===== config.mk =====
export PLATFORM = asap7
export DESIGN_NAME = tone_decoder
export DESIGN_NICKNAME = d
export VERILOG_FILES = /design/src/rtl/tone_pkg.sv /design/src/rtl/tone_period_meter.sv /design/src/rtl/tone_decoder.sv
export SDC_FILE = /design/constraint.sdc
export NUM_CORES = 1
export LEC_CHECK = 0
export BUFFER_PORTS_ARGS = -buffer_cell BUFx4_ASAP7_75t_R
export CAP_MARGIN = 0
export CORE_ASPECT_RATIO = 0.75
export CORE_MARGIN = 0.75
export CORE_UTILIZATION = 55
export CORNER = BC
export DETAILED_ROUTE_END_ITERATION = 8
export GPL_ROUTABILITY_DRIVEN = 0
export PLACE_DENSITY = 0.83
export SKIP_CTS_REPAIR_TIMING = 1
export SLEW_MARGIN = 20
export SYNTH_ARGS = -nofsm -noshare
export SYNTH_HDL_FRONTEND = slang
export SYNTH_SLANG_ARGS = --single-unit

===== constraint.sdc =====
# times in ps, capacitances in fF
create_clock -name clk -period 580 [get_ports clk]
set_input_delay 116 -clock clk [delete_from_list [all_inputs] [get_ports clk]]
set_output_delay 116 -clock clk [all_outputs]
set_load 10 [all_outputs]

===== src/rtl/tone_pkg.sv =====
// Shared note-period table, widths and FSM encoding for the tone generator and decoder.
package tone_pkg;

  localparam int unsigned CNT_W     = 24;
  localparam int unsigned IDX_W     = 3;
  localparam int unsigned NUM_NOTES = 7;

  localparam logic [IDX_W-1:0] NOTE_NONE = 3'd7;

  typedef logic [0:NUM_NOTES-1][CNT_W-1:0] note_table_t;

  // Period in clks of C4..B4 at 50 MHz (generator terminal count + 1).
  localparam note_table_t NOTE_PERIOD = '{
    24'd190840, 24'd170068, 24'd151515, 24'd143266,
    24'd127551, 24'd113636, 24'd101214
  };

  typedef enum logic [1:0] {
    ST_IDLE    = 2'd0,
    ST_ACQUIRE = 2'd1,
    ST_LOCKED  = 2'd2
  } state_t;

  // Lowest note whose period lies within tbl[k] >> tol_shift of p; NOTE_NONE otherwise.
  function automatic logic [IDX_W-1:0] classify(input logic [CNT_W-1:0] p,
                                                input note_table_t     tbl,
                                                input int unsigned     tol_shift);
    logic [IDX_W-1:0] m;
    logic [IDX_W-1:0] idx;
    logic [CNT_W-1:0] diff;
    m = NOTE_NONE;
    for (int unsigned k = 0; k < NUM_NOTES; k++) begin
      idx  = IDX_W'(k);
      diff = (p > tbl[idx]) ? (p - tbl[idx]) : (tbl[idx] - p);
      if ((m == NOTE_NONE) && (diff <= (tbl[idx] >> tol_shift))) begin
        m = idx;
      end
    end
    return m;
  endfunction

endpackage


===== src/rtl/tone_period_meter.sv =====
// Synchronises tone_in, strobes its rising edges and measures the clks between them.
module tone_period_meter
  import tone_pkg::*;
#(
  parameter logic [CNT_W-1:0] TIMEOUT = 24'd500000
) (
  input  logic             clk,
  input  logic             rst,
  input  logic             tone_in,
  output logic             edge_c,
  output logic [CNT_W-1:0] period_c,
  output logic             timeout_c
);

  logic             sync1;
  logic             sync2;
  logic             tone_prev;
  logic [CNT_W-1:0] cnt;

  always_ff @(posedge clk or posedge rst) begin
    if (rst) begin
      sync1     <= 1'b0;
      sync2     <= 1'b0;
      tone_prev <= 1'b0;
    end else begin
      sync1     <= tone_in;
      sync2     <= sync1;
      tone_prev <= sync2;
    end
  end

  // Counter restarts on each edge and parks at TIMEOUT during silence.
  always_ff @(posedge clk or posedge rst) begin
    if (rst) begin
      cnt <= '0;
    end else if (edge_c) begin
      cnt <= '0;
    end else if (cnt != TIMEOUT) begin
      cnt <= cnt + CNT_W'(1);
    end
  end

  assign edge_c    = sync2 & ~tone_prev;
  assign period_c  = cnt + CNT_W'(1);
  assign timeout_c = (cnt == TIMEOUT);

endmodule


===== src/rtl/tone_decoder.sv =====
// Classifies the measured tone period against the note table and locks onto a stable note.
module tone_decoder
  import tone_pkg::*;
#(
  parameter int unsigned      TOL_SHIFT  = 6,
  parameter int unsigned      MIN_CYCLES = 4,
  parameter logic [CNT_W-1:0] TIMEOUT    = 24'd500000,
  parameter note_table_t      NOTE_TABLE = NOTE_PERIOD
) (
  input  logic             clk,
  input  logic             rst,
  input  logic             tone_in,
  output logic             note_valid,
  output logic [IDX_W-1:0] note_idx,
  output logic             note_new,
  output logic [CNT_W-1:0] period_out
);

  localparam int unsigned     MC_W   = $clog2(MIN_CYCLES + 1);
  localparam logic [MC_W-1:0] MC_MAX = MC_W'(MIN_CYCLES);

  logic             edge_c;
  logic [CNT_W-1:0] period_c;
  logic             timeout_c;

  state_t           state;
  logic [IDX_W-1:0] cand;
  logic [MC_W-1:0]  match_cnt;

  logic [IDX_W-1:0] m_c;
  logic [MC_W-1:0]  acq_cnt_c;

  tone_period_meter #(
    .TIMEOUT(TIMEOUT)
  ) u_meter (
    .clk      (clk),
    .rst      (rst),
    .tone_in  (tone_in),
    .edge_c   (edge_c),
    .period_c (period_c),
    .timeout_c(timeout_c)
  );

  // Classification of the current period and the resulting acquisition run length.
  always_comb begin
    m_c       = classify(period_c, NOTE_TABLE, TOL_SHIFT);
    acq_cnt_c = MC_W'(m_c != NOTE_NONE);
    if ((m_c == cand) && (m_c != NOTE_NONE)) begin
      acq_cnt_c = (match_cnt == MC_MAX) ? match_cnt : (match_cnt + MC_W'(1));
    end
  end

  always_ff @(posedge clk or posedge rst) begin
    if (rst) begin
      state      <= ST_IDLE;
      cand       <= NOTE_NONE;
      match_cnt  <= '0;
      note_valid <= 1'b0;
      note_idx   <= NOTE_NONE;
      note_new   <= 1'b0;
      period_out <= '0;
    end else begin
      note_new <= 1'b0;
      if (timeout_c) begin
        // A coincident edge is the first edge of a fresh measurement, not a period.
        state      <= edge_c ? ST_ACQUIRE : ST_IDLE;
        cand       <= NOTE_NONE;
        match_cnt  <= '0;
        note_valid <= 1'b0;
        note_idx   <= NOTE_NONE;
      end else if (edge_c) begin
        case (state)
          ST_IDLE: begin
            state     <= ST_ACQUIRE;
            cand      <= NOTE_NONE;
            match_cnt <= '0;
          end
          ST_ACQUIRE: begin
            period_out <= period_c;
            cand       <= m_c;
            match_cnt  <= acq_cnt_c;
            if (acq_cnt_c == MC_MAX) begin
              state      <= ST_LOCKED;
              note_valid <= 1'b1;
              note_idx   <= m_c;
              note_new   <= 1'b1;
            end
          end
          ST_LOCKED: begin
            period_out <= period_c;
            if (m_c != note_idx) begin
              state      <= ST_ACQUIRE;
              note_valid <= 1'b0;
              note_idx   <= NOTE_NONE;
              cand       <= m_c;
              match_cnt  <= MC_W'(m_c != NOTE_NONE);
            end
          end
          default: begin
            state <= ST_IDLE;
          end
        endcase
      end
    end
  end

endmodule


==> Word-level counts from Yosys, hierarchy flattened <==
Cells that the tools add are included.
{ "word_totals": {"reg_bits": 64, "inputBits": 3, "wordCells": 124} }
{ "classes": {"add_sub_neg": 16, "n_lt_le_gt_ge": 14, "eq_ne": 17, "muxes": 46, "bitwise": 3, "reduce_logical": 17} }
{ "op_table": {"columns": ["op", "n"], "rows": [
  ["24-bit 2-to-1 mux", 9],
  ["24-bit by 18-bit greater-than comparator with 1-bit output (second input constant)", 4],
  ["24-bit by 12-bit less-or-equal comparator with 1-bit output (second input constant)", 4],
  ["18-bit by 24-bit subtractor with 24-bit output (first input constant)", 4],
  ["24-bit by 18-bit subtractor with 24-bit output (second input constant)", 4],
  ["24-bit by 17-bit greater-than comparator with 1-bit output (second input constant)", 3],
  ["24-bit by 11-bit less-or-equal comparator with 1-bit output (second input constant)", 3],
  ["17-bit by 24-bit subtractor with 24-bit output (first input constant)", 3],
  ["24-bit by 17-bit subtractor with 24-bit output (second input constant)", 3],
  ["3-bit 2-to-1 mux", 19],
  ["24-bit by 1-bit adder with 24-bit output (second input constant)", 1],
  ["24-bit by 19-bit == test with 1-bit output (second input constant)", 1],
  ["3-bit == test (second input constant)", 8],
  ["24-bit by 19-bit inequality test with 1-bit output (second input constant)", 1],
  ["3-bit case mux with 3 select lines", 2],
  ["1-bit 2-to-1 mux", 9],
  ["3-bit inequality test (second input constant)", 3],
  ["3-bit AND reduction", 3],
  ["2-bit 2-to-1 mux", 4],
  ["1-bit logical AND", 7],
  ["2-bit case mux with 3 select lines", 1],
  ["3-bit case mux with 2 select lines", 1],
  ["4-bit AND reduction", 1],
  ["2-bit nonzero test", 2],
  ["other kinds (12)", 13]
]} }

==> Longest topological paths before layout <==
Gate-level depths: netlist of the first run.
{ "logic_depth": {"ltp_word": 31, "ltp_mapped": 23} }

==> By module <==
Synthesis of the first run repeated with hierarchy kept, for this count alone.
{ "hier_totals": {"hier_cells": 1111, "hier_area_um2": 131.905} }
{ "by_module_without_submodules": {"columns": ["mod", "instances", "cells_per_inst", "area_per_inst_um2", "seq_area_each_um2"], "rows": [
  ["tone_decoder", 1, 985, 111.668, 14.026],
  ["tone_period_meter", 1, 126, 20.237, 10.235]
]} }

==> Worst setup path after synthesis of the first run <==
No wires, ideal clock.
{ "synth_timing": {"path_kind": "reg2reg", "from": "register u_meter.cnt[4]", "to": "register match_cnt[2]", "setup_ps": 15.3, "arrival_ps": 546.9, "required_ps": 564.7, "path_slack_ps": 17.8, "path_stages_with_launch": 21, "path_buffers": 4, "synth_period_minus_slack_ps": 562.2, "cell_sequence": "DFFASRHQNx1 -> OR5x1 -> BUFx6f -> OR3x1 -> BUFx6f -> OR4x1 -> AO222x2 -> OR4x1 -> OR3x1 -> BUFx2 -> OA211x2 -> OAI21x1 -> AND4x1 -> AO211x2 -> AND4x1 -> XNOR2x2 -> OA211x2 -> AO21x1 -> BUFx3 -> OR5x1 -> OAI21x1"} }
{ "synth_via": {"elab_chain_cells": 29} }
{ "synth_rtl": {"columns": ["element", "line_no", "source"], "rows": [
  ["from (decl)", "tone_period_meter.sv:18", "logic [CNT_W-1:0] cnt;"],
  ["from (signal assigned)", "tone_period_meter.sv:39", "cnt <= cnt + CNT_W'(1);"],
  ["24-bit by 1-bit adder with 24-bit output", "tone_period_meter.sv:44", "assign period_c = cnt + CNT_W'(1);"],
  ["18-bit by 24-bit subtractor with 24-bit output (tied with other cells)", "tone_pkg.sv:34", "diff = (p > tbl[idx]) ? (p - tbl[idx]) : (tbl[idx] - p);"],
  ["24-bit 2-to-1 mux", "tone_pkg.sv:34", null],
  ["24-bit by 12-bit less-or-equal comparator with 1-bit output", "tone_pkg.sv:35", "if ((m == NOTE_NONE) && (diff <= (tbl[idx] >> tol_shift))) begin"],
  ["3-bit 2-to-1 mux", "tone_pkg.sv:35", null],
  ["3-bit == test", "tone_pkg.sv:35", null],
  ["1-bit logical AND", "tone_pkg.sv:35", null],
  ["3-bit 2-to-1 mux", "tone_pkg.sv:35", null],
  ["[13 not listed]", null, null],
  ["1-bit logical AND", "tone_pkg.sv:35", null],
  ["3-bit 2-to-1 mux", "tone_pkg.sv:35", null],
  ["3-bit == test / 3-bit inequality test (equally long branches)", "tone_decoder.sv:48", "if ((m_c == cand) && (m_c != NOTE_NONE)) begin"],
  ["1-bit logical AND", "tone_decoder.sv:48", null],
  ["3-bit 2-to-1 mux", "tone_decoder.sv:48", null],
  ["3-bit case mux with 3 select lines", "tone_decoder.sv:72", "case (state)"],
  ["3-bit 2-to-1 mux", "tone_decoder.sv:71", "end else if (edge_c) begin"],
  ["3-bit 2-to-1 mux", "tone_decoder.sv:64", "if (timeout_c) begin"],
  ["to (signal assigned)", "tone_decoder.sv:81", "match_cnt <= acq_cnt_c;"],
  ["to (signal assigned)", "tone_decoder.sv:96", "match_cnt <= MC_W'(m_c != NOTE_NONE);"],
  ["to (decl)", "tone_decoder.sv:28", "logic [MC_W-1:0] match_cnt;"]
]} }
Several ways; a longest one is shown, not always the timed one. The select of a mux whose other input is x is not followed.
A chain may end at the register's enable or synchronous reset.

==> Worst setup path in the final report of the first run <==
{ "layout_timing": {"from": "register u_meter.cnt[4]", "to": "register note_idx[1]"} }
{ "layout_via": {"elab_chain_cells": 29} }
{ "layout_rtl": {"columns": ["element", "line_no", "source"], "rows": [
  ["24-bit by 1-bit adder with 24-bit output", "tone_period_meter.sv:44", null],
  ["18-bit by 24-bit subtractor with 24-bit output (tied with other cells)", "tone_pkg.sv:34", null],
  ["24-bit 2-to-1 mux", "tone_pkg.sv:34", null],
  ["24-bit by 12-bit less-or-equal comparator with 1-bit output", "tone_pkg.sv:35", null],
  ["3-bit 2-to-1 mux", "tone_pkg.sv:35", null],
  ["3-bit == test", "tone_pkg.sv:35", null],
  ["1-bit logical AND", "tone_pkg.sv:35", null],
  ["3-bit 2-to-1 mux", "tone_pkg.sv:35", null],
  ["[13 not listed]", null, null],
  ["1-bit logical AND", "tone_pkg.sv:35", null],
  ["3-bit 2-to-1 mux", "tone_pkg.sv:35", null],
  ["3-bit == test / 3-bit inequality test (equally long branches)", "tone_decoder.sv:48, tone_decoder.sv:47", null],
  ["1-bit logical AND", "tone_decoder.sv:48", null],
  ["3-bit 2-to-1 mux", "tone_decoder.sv:48", null],
  ["3-bit == test", "tone_decoder.sv:82", "if (acq_cnt_c == MC_MAX) begin"],
  ["3-bit inequality test (no line)", null, null],
  ["4-bit AND reduction (no line)", null, null],
  ["to (signal assigned)", "tone_decoder.sv:85", "note_idx <= m_c;"],
  ["to (decl)", "tone_decoder.sv:14", "output logic [IDX_W-1:0] note_idx,"]
]} }
Several ways; a longest one is shown, not always the timed one. The select of a mux whose other input is x is not followed.

==> impl_metrics.tcl, run 1 <==
set metrics [dict create \
    status "complete, but fails checks" \
    violations "negative setup slack" \
    die-area_um2 326 \
    dr.pass1.iters 4 \
    postLayoutSetupSlackWorst_ps -1.58 \
    wl_m3_mm 1.96 \
    synth.distinct_cells 45 \
    cts_root_buf "BUFx4" \
    final.setup.tns_ps -5.69 \
    wl_per_cell_um 2.95 \
    worst_setup_path_end_kind "flop" \
    critPathKind "reg2reg" \
    num-fill-cells 1324 \
    fin_skew_ps 3.69 \
    total_power_mw 0.546 \
    yosys.area.top_type_share 0.161 \
    ant_nets 0 \
    route.vias.total 14230 \
    p_leak_nw 115 \
    die_x_um 20.6 \
    grt-ovfl-total 0 \
    grt_max_degree 36 \
    yosys-top-cells-area "DFFASRHQNx1, AO21x1, AND2x2, OR3x1, NAND2x1" \
    yosysTopAreaCell "DFFASRHQNx1" \
    relSlewSlack 0.567 \
    die_h_um 15.8 \
    hpwl_mm 3.47 \
    synthArstFlopShare 1.00 \
    insertion_delay_ps 50 \
    regArea_um2 24.3 \
    grt_pass1_wl_mm 6.57 \
    yosysWarnings 1 \
    io_pins 32 \
    grt_pass1_vias 11932 \
    cts_buffer_depth 2 \
    ys_ff_latch 64 \
    area_growth_pct 6.97 \
    viasPerCell 9.47 \
    cts_buffers 9 \
    port_buffers 31 \
    ys.flop_type "DFFASRHQNx1" \
    cts_tree "built" \
    wl_m2_mm 1.37 \
    start_kind "flop" \
    fmax_mhz 1720 \
    syn-mean-instance-area_um2 0.114 \
    antenna_cells 0 \
    dr_wl_m4_um 973 \
    synthTopCellsByCount "AO21x1, AND2x2, BUFx2" \
    path_max_fanout 32 \
    dp_slack_ps -15.8 \
    netlist_instances 1321 \
    worstPathArrival_ps 616 \
    worstPathRequired_ps 614 \
    setup_viol 5 \
    hold_path_class "reg2reg" \
    final_max_slew_viol_count 0 \
    fin_crit_sh 1.00 \
    grtUsageTotal 0.159 \
    start_util 0.563 \
    finalCriticalPeriod_ps 582 \
    cts.htree.levels 3 \
    max_cap_violations 0 \
    yosysSeqAreaShare 0.161 \
    drive_gt1_frac 0.338 \
    cts.sinks 64 \
    finalWirelength_mm 4.44 \
    multi_input_area_um2 115 \
    placementRows 52 \
    core_um2 268 \
    vdd_drop_max_mv 2.15 \
    hold_viol_final 0 \
    clk_pin_slew_worst_paths_ps 12 \
    mappedNetlistArea_um2 151 \
    drc 0 \
    p_per_area_nw_per_um2 3390 \
    tightest_slew_ps 139 \
    layout.nets 1397 \
    synth.most_common_cell "AO21x1" \
    drt_iter0_drc 512 \
]
-- power breakdown --
part | leakage (nW) | internal, mW | switching (mW) | total [mW]
clock network | 2.32 | 0.113 | 0.0670 | 0.180
registers | 6.75 | 0.128 | 0.00883 | 0.137
logic | 106 | 0.0848 | 0.145 | 0.230
total | 115 | 0.325 | 0.221 | 0.546
-- area by class of cell --
cell class,instances,area share
tie cells,64,0.0174
inverters,75,0.0204
clock inverters,2,0.000905
clock buffers,13,0.0148
well taps,104,0.0188
flip-flops and latches,64,0.151
repair buffers,103,0.0605
multi-input cells,1077,0.717
-- path summary, 6_finish.rpt --
kind                                            start                        end  slack [ps]  cells past startpoint
setup reg to reg           u_meter.cnt[4]$_DFFE_PP0P_    note_idx[1]$_DFFE_PP1P_          -2                     18
hold reg to reg               u_meter.sync1$_DFF_PP0_    u_meter.sync2$_DFF_PP0_          30                      1
hold / removal                u_meter.sync1$_DFF_PP0_    u_meter.sync2$_DFF_PP0_          30                      1
setup / recovery           u_meter.cnt[4]$_DFFE_PP0P_    note_idx[1]$_DFFE_PP1P_          -2                     18
min in group asynchronous                         rst  period_out[2]$_DFFE_PP0P_          94                      2
max in group asynchronous                         rst        cand[2]$_DFFE_PP1P_         374                      3
-- registers in the layout (all words and copies together) (netlist names) --
signal,cells
note_idx,3
u_meter.sync2,1
u_meter.sync1,1
u_meter.tone_prev,1
state,2
period_out,24
note_new,1
note_valid,1
cand,3
match_cnt,3
u_meter.cnt,24
-- cells by family after synthesis --
logic type,after synthesis,synth area share
other,1,0.000290
adder cells (fa/ha/maj),1,0.000871
buffers and inverters,179,0.0757
AND/OR/NAND/NOR,626,0.397
flip-flops,64,0.161
AO/OA/AOI/OAI,403,0.315
XOR/XNOR,47,0.0501
-- worst max-delay path, cell delays in order, from the launching register on --
cell         delay (ps)
DFFASRHQNx1          43
OR5x1                41
BUFx6f               25
OR3x2                42
OAI21x1              31
AND5x1               40
AO211x2              37
AO21x2               32
BUFx3                24
AO21x1               19
AND4x1               23
AND5x1               30
OA211x2              24
AOI211x1             16
AND3x1               21
OA211x2              25
AOI21x1              22
AND3x2               30
OA21x2               17
-- metal layers --
metal,part of all wire,vias up,global-route usage
M1,-,4954,-
M2,0.31,7407,0.380
M3,0.44,1705,0.295
M4,0.22,150,0.0790
M5,0.023,14,0.0213
M6,0.0059,0,0.00364
M7,0,-,0
-- placed cells by master, fill, tap and decap left out, types with 5 or more instances in the layout --
master | netlist | routed
AND2x2 | 109 | 108
AND3x1 | 78 | 78
AND4x1 | 35 | 35
AND5x1 | 13 | 13
AO211x2 | 10 | 10
AO21x1 | 125 | 123
AO221x1 | 10 | 10
AO22x1 | 6 | 6
AO32x1 | 15 | 15
AOI211x1 | 14 | 14
AOI21x1 | 34 | 34
AOI221x1 | 6 | 6
AOI22x1 | 15 | 15
BUFx10 | 0 | 8
BUFx3 | 7 | 67
BUFx4 | 0 | 32
BUFx6f | 6 | 5
DFFASRHQNx1 | 64 | 64
INVx1 | 75 | 74
NAND2x1 | 82 | 81
NAND3x1 | 10 | 10
NOR2x1 | 64 | 63
NOR3x1 | 21 | 19
OA211x2 | 45 | 45
OA21x2 | 65 | 65
OA31x2 | 10 | 10
OAI21x1 | 35 | 35
OR2x2 | 44 | 44
OR3x1 | 85 | 82
OR4x1 | 51 | 50
OR5x1 | 31 | 31
TIEHIx1 | 1 | 64
XNOR2x2 | 44 | 44
-- stage by stage --
stage | hold WS [ps] | area, um2 | utilization | cells
3_5_place_dp | 33.1 | 157 | 0.588 | 1480
3_3_place_gp | 31.1 | 157 | 0.588 | 1480
6_report | 30.2 | 161 | 0.602 | 1502
2_1_floorplan | 30.8 | 153 | - | 1384
5_1_grt | 32.2 | 161 | 0.602 | 1502
4_1_cts | 30.7 | 160 | 0.598 | 1495
No activity file was read; power rests on OpenSTA's default activity.
==> inputs of run 2 (changes only) <==
- PLACE_DENSITY: 0.83 -> 0.8
- clock period: 580 -> 650 ps (I/O delays scaled with it)
==> run 2 against run 1 <==
The run now ends clean. Hold slack got worse by 0.57 ps. Register-to-register slack improved by 9 ps. Sequential power fell by 11%. Total power fell by 13%. Combinational power fell by 11%. Non-clock buffer count fell by 37. Critical endpoint is now match_cnt[2]$_DFFE_PP0P_.
==> impl_metrics.tcl, run 2 (synthesized netlist as in run 1, its figures left out) <==
set metrics [dict create \
    area_growth_pct 4.23 \
    fin_skew_ps 3.74 \
    finalWirelength_mm 4.37 \
    route.vias.total 14119 \
    hpwl_mm 3.42 \
    grt-ovfl-total 0 \
    status "complete, no violations" \
    grt_pass1_wl_mm 6.45 \
    final.setup.tns_ps 0 \
    wl_m3_mm 1.94 \
    wl_per_cell_um 2.98 \
    start_kind "flop" \
    viasPerCell 9.63 \
    drc 0 \
    port_buffers 31 \
    final_common_cell "AO21x1" \
    clk_pin_slew_worst_paths_ps 10 \
    worstPathRequired_ps 683 \
    cts.sinks 64 \
    p_per_area_nw_per_um2 3030 \
    max_cap_violations 0 \
    hold_path_class "reg2reg" \
    cpPeakStageDelay_ps 61 \
    setup_viol 0 \
    antenna_cells 0 \
    grt_pass1_vias 11511 \
    cts.htree.levels 3 \
    worst_setup_path_end_kind "flop" \
    total_power_mw 0.476 \
    grtUsageTotal 0.156 \
    critPathMostFrequentCell "OR4x1" \
    finalHoldWorstSlack_ps 29.6 \
    num-fill-cells 1326 \
    path_cells "OR4x1 -> OR3x1 -> OR4x1 -> AND2x2 -> OR4x1 -> AO21x1 -> NAND2x1 -> OA21x2 -> AND5x1 -> OA211x2 -> AOI211x1 -> AND3x1 -> OA211x2 -> AO21x1 -> OR5x1 -> OAI21x1" \
    hold_viol_final 0 \
    finish.utilization 0.587 \
    dr.pass1.iters 4 \
    io_pins 32 \
    worstPathArrival_ps 676 \
    cts_tree "built" \
    dr_wl_m4_um 932 \
    ant_nets 0 \
    hold_path_depth 1 \
    die_x_um 20.6 \
    layout.nets 1360 \
    placementRows 52 \
    cts_buffer_depth 2 \
    cts_root_buf "BUFx4" \
    fmax_mhz 1560 \
    reg_top3 "period_out (24), u_meter.cnt (24)" \
    tightest_slew_ps 138 \
    drt_iter0_drc 396 \
    grt_max_degree 36 \
    die_h_um 15.8 \
    final_cell_mix "AO21x1, AND2x2, OR3x1, NAND2x1, AND3x1" \
    fin_crit_sh 0.989 \
    finalCriticalPeriod_ps 643 \
    vdd_drop_max_mv 2.60 \
    relSlewSlack 0.570 \
    core_um2 268 \
    wl_m2_mm 1.38 \
    rsz0062_at_grt "false" \
    critPathSlowestCell "AO21x1" \
    path_max_fanout 20 \
    p_leak_nw 109 \
    insertion_delay_ps 49 \
    critPathKind "reg2reg" \
    die-area_um2 326 \
    final_max_slew_viol_count 0 \
    cts_buffers 9 \
    start_util 0.563 \
    drive_gt1_frac 0.314 \
    reg2reg_depth 16 \
]
==> run 2: cell count changes in the layout (fill, tap and decap cells not counted), sizes merged <==
cell / previous run / this run
BUF: 116 / 78
INV: 77 / 79
==> run 2: metal layers <==
layer  track usage  vias to the layer above  part of all wire
M4          0.0806                      149              0.21
M2           0.373                     7397              0.32
M3           0.289                     1688              0.45
M6               0                        0           0.00069
M7               0                        -                 0
M1               -                     4883                 -
M5          0.0187                        2             0.023
==> run 2: worst max-delay path, delay by kind of cell, from the launching register on <==
kind	cells	cell delay, ps
flops	1	52
simple gates	9	368
compound gates	7	191
==> run 2: power breakdown <==
| group | leakage, nW | internal, mW | total (mW) | switching [mW] |
|---|---|---|---|---|
| combinational | 100 | 0.0750 | 0.204 | 0.129 |
| clock | 2.14 | 0.0878 | 0.150 | 0.0619 |
| sequential | 6.75 | 0.114 | 0.122 | 0.00763 |
==> run 2: per-stage QoR <==
stage          instances  setup slack, ps  instance area [um2]
4_1_cts             1466             27.0                  157
6_report            1466             7.02                  157
3_5_place_dp        1450             29.8                  155
3_3_place_gp        1450             40.4                  155
2_1_floorplan       1384             87.8                  153
5_1_grt             1466             3.43                  157
==> run 2: final cells by class <==
class / instances / area [um2] / area share
inverters: 75 / 3.30 / 0.0210
clock buffers: 12 / 2.06 / 0.0131
tie cells: 64 / 2.80 / 0.0178
multi-input cells: 1077 / 115 / 0.732
repair buffers: 66 / 6.28 / 0.0400
clock inverters: 4 / 0.350 / 0.00223
flip-flops and latches: 64 / 24.3 / 0.155
well taps: 104 / 3.03 / 0.0193
==> run 2: final timing paths <==
check                      slack, ps                        start                        end
min reg2reg                       30      u_meter.sync1$_DFF_PP0_    u_meter.sync2$_DFF_PP0_
max in group asynchronous        422                          rst        cand[2]$_DFFE_PP1P_
max                                7  u_meter.cnt[10]$_DFFE_PP0P_   match_cnt[2]$_DFFE_PP0P_
min in group asynchronous        104                          rst  period_out[0]$_DFFE_PP0P_
max reg2reg                        7  u_meter.cnt[10]$_DFFE_PP0P_   match_cnt[2]$_DFFE_PP0P_
min                               30      u_meter.sync1$_DFF_PP0_    u_meter.sync2$_DFF_PP0_
==> inputs of run 3 (changes only) <==
- SYNTH_HIERARCHICAL: unset -> 1
- SYNTH_MINIMUM_KEEP_SIZE: unset -> 0
==> run 3 against run 2 <==
Clock-buffer cell count down 3. Sequential cell count is the same. First-iteration DRC count grew 13%. Combinational power grew 50%. Fmax rose by 1.6%. Setup slack gained 9.9 ps. Via count fell by 18%. Sequential share of layout area is 2.0 points higher. Final cell count fell by 13%. Critical endpoint is now note_valid$_DFFE_PP0P_. Highest routed layer is now M7.
==> impl_metrics.tcl, run 3 <==
set metrics [dict create \
    core_um2 236 \
    clk_pin_slew_worst_paths_ps 20 \
    drive_gt1_frac 0.362 \
    ys.flop_type "DFFASRHQNx1" \
    relSlewSlack 0.488 \
    p_leak_nw 99.5 \
    p_per_area_nw_per_um2 4120 \
    synth.distinct_cells 47 \
    netlist_instances 1111 \
    fin_crit_sh 0.974 \
    ys_ff_latch 64 \
    dr_wl_m4_um 673 \
    die_x_um 19.4 \
    start_util 0.558 \
    synth_comb_area_leader "simple AND/OR/NAND/NOR gates" \
    die-area_um2 289 \
    cp_top_family "simple AND/OR/NAND/NOR gates" \
    yosys.area_share.adder 0 \
    dp_slack_ps 3.31 \
    finalCriticalPeriod_ps 633 \
    postLayoutSetupSlackWorst_ps 16.9 \
    yosys.area_share.simple 0.328 \
    start_kind "flop" \
    rsz0062_at_grt "false" \
    yosys-top-cells-area "DFFASRHQNx1, XNOR2x2, NAND2x1, AND2x2, AO21x1" \
    route.vias.total 11514 \
    path_cells "OR5x1 -> OR5x2 -> OR3x1 -> OAI21x1 -> AND2x2 -> BUFx6f -> INVx1 -> OR5x1 -> OR4x1 -> OA211x2 -> AO21x1 -> AO221x1 -> XNOR2x1 -> OR4x1 -> OA31x2 -> AND2x4 -> AND3x2 -> OR5x1 -> AO221x2 -> AO32x1" \
    status "complete, no violations" \
    synth.most_common_cell "INVx1" \
    critPathSlowestCell "DFFASRHQNx1" \
    yosysSeqAreaShare 0.184 \
    hpwl_mm 2.57 \
    synth-compound-area-share 0.299 \
    yosys.area.top_type_share 0.184 \
    synth-xor-area-share 0.100 \
    vdd_drop_max_mv 1.61 \
    reg_top3 "period_out (24), u_meter/cnt (24)" \
    finalWirelength_mm 3.49 \
    tightest_slew_ps 164 \
    grtUsageTotal 0.142 \
    synthTopCellsByCount "INVx1, NAND2x1, AND2x2, AO21x1, BUFx2" \
    hold_viol_final 0 \
    viasPerCell 9.04 \
    yosysTopAreaCell "DFFASRHQNx1" \
    grt_pass1_vias 9613 \
    antenna_cells 0 \
    grt-ovfl-total 0 \
    ff2ff_setup_slack_ps 17 \
    cts_root_buf "BUFx4" \
    wl_m3_mm 1.56 \
    worst_setup_path_end_kind "flop" \
    critPathMostFrequentCell "OR5x1" \
    hold_path_class "reg2reg" \
    max_cap_violations 0 \
    min_from "u_meter/sync1$_DFF_PP0_" \
    insertion_delay_ps 49 \
    fmax_mhz 1580 \
    critPathBufInv 2 \
    cts_buffer_depth 2 \
    worstPathRequired_ps 695 \
    drt_iter0_drc 447 \
    area_growth_pct 5.66 \
    r2r_start "u_meter/cnt[2]$_DFFE_PP0P_" \
    io_pins 32 \
    setup_viol 0 \
    cts.htree.levels 3 \
    cpPeakStageDelay_ps 53 \
    path_max_fanout 13 \
    synthArstFlopShare 1.00 \
    cts_tree "built" \
    final_common_cell "INVx1" \
    hold_path_depth 1 \
    drc 0 \
    yosysWarnings 33 \
    grt_max_degree 38 \
    port_buffers 31 \
    syn-mean-instance-area_um2 0.119 \
    die_h_um 14.9 \
    dr.max_layer_used "M7" \
    cts_buffers 9 \
    placementRows 49 \
    wl_per_cell_um 2.74 \
    worstPathArrival_ps 678 \
    r2r_end "note_valid$_DFFE_PP0P_" \
    layout.nets 1173 \
    min_to "u_meter/sync2$_DFF_PP0_" \
    dr.pass1.iters 5 \
    grt_pass1_wl_mm 5.30 \
    wl_m2_mm 1.20 \
    final_max_slew_viol_count 0 \
    final.setup.tns_ps 0 \
    cts.sinks 64 \
    reg2reg_depth 20 \
    final_cell_mix "INVx1, NAND2x1, AND2x2, AO21x1" \
    finish.utilization 0.589 \
    critPathKind "reg2reg" \
    fin_skew_ps 3.35 \
    ant_nets 0 \
    mappedNetlistArea_um2 132 \
]
-- run 3: cell families after synthesis --
| logic type | after synthesis |
|---|---|
| other | 2 |
| buffers and inverters | 181 |
| AND/OR/NAND/NOR | 459 |
| XOR/XNOR | 82 |
| flip-flops | 64 |
| AO/OA/AOI/OAI | 323 |
-- run 3: per-layer routing --
layer,vias to the layer above,track usage
M3,1177,0.260
M6,6,0.000218
M1,4058,-
M7,-,0.00137
M2,6193,0.358
M5,6,0.0173
M4,74,0.0573
-- run 3: where the power goes --
group / leakage [nW] / internal (mW) / switching, mW
sequential: 7.09 / 0.140 / 0.0183
combinational: 91.3 / 0.111 / 0.196
clock: 1.21 / 0.0413 / 0.0683
total: 99.5 / 0.293 / 0.282
-- run 3: final cells by class --
cell class	instances	area, um2
multi-input cells	865	96.1
flip-flops and latches	64	24.3
fillers	1272	97.1
tie cells	64	2.80
inverters	88	3.92
well taps	98	2.86
clock buffers	9	0.919
repair buffers	78	7.60
clock inverters	7	0.889
-- run 3: how the worst max path moves through the flow --
stage / startpoint / end / cells after the start
after floorplan: u_meter/cnt[0]$_DFFE_PP0P_ / note_valid$_DFFE_PP0P_ / 20
after global placement: u_meter/cnt[2]$_DFFE_PP0P_ / note_valid$_DFFE_PP0P_ / 19
after detailed placement: u_meter/cnt[2]$_DFFE_PP0P_ / note_valid$_DFFE_PP0P_ / 18
after CTS: u_meter/cnt[2]$_DFFE_PP0P_ / note_valid$_DFFE_PP0P_ / 18
after global routing: u_meter/cnt[2]$_DFFE_PP0P_ / note_valid$_DFFE_PP0P_ / 20
final: u_meter/cnt[2]$_DFFE_PP0P_ / note_valid$_DFFE_PP0P_ / 20
-- run 3: worst register-to-register path, delay by kind of cell, from the launching register on --
kind                      cells  stage delay [ps]
and+or+nand+nor              10              337
xor gates and xnor gates      1               17
DFF                           1               53
AOI/OAI and AO/OA             7              178
buffers and inverters         2               46
-- run 3: through the flow --
| stage | area (um2) | cells | total power [mW] | hold WS (ps) |
|---|---|---|---|---|
| after floorplan | 135 | 1173 | 0.415 | 30.8 |
| after global placement | 137 | 1255 | 0.463 | 31.2 |
| after detailed placement | 137 | 1255 | 0.465 | 31.3 |
| after CTS | 139 | 1271 | 0.573 | 28.5 |
| after global routing | 139 | 1273 | 0.591 | 30.3 |
| final | 139 | 1273 | 0.575 | 28.4 |
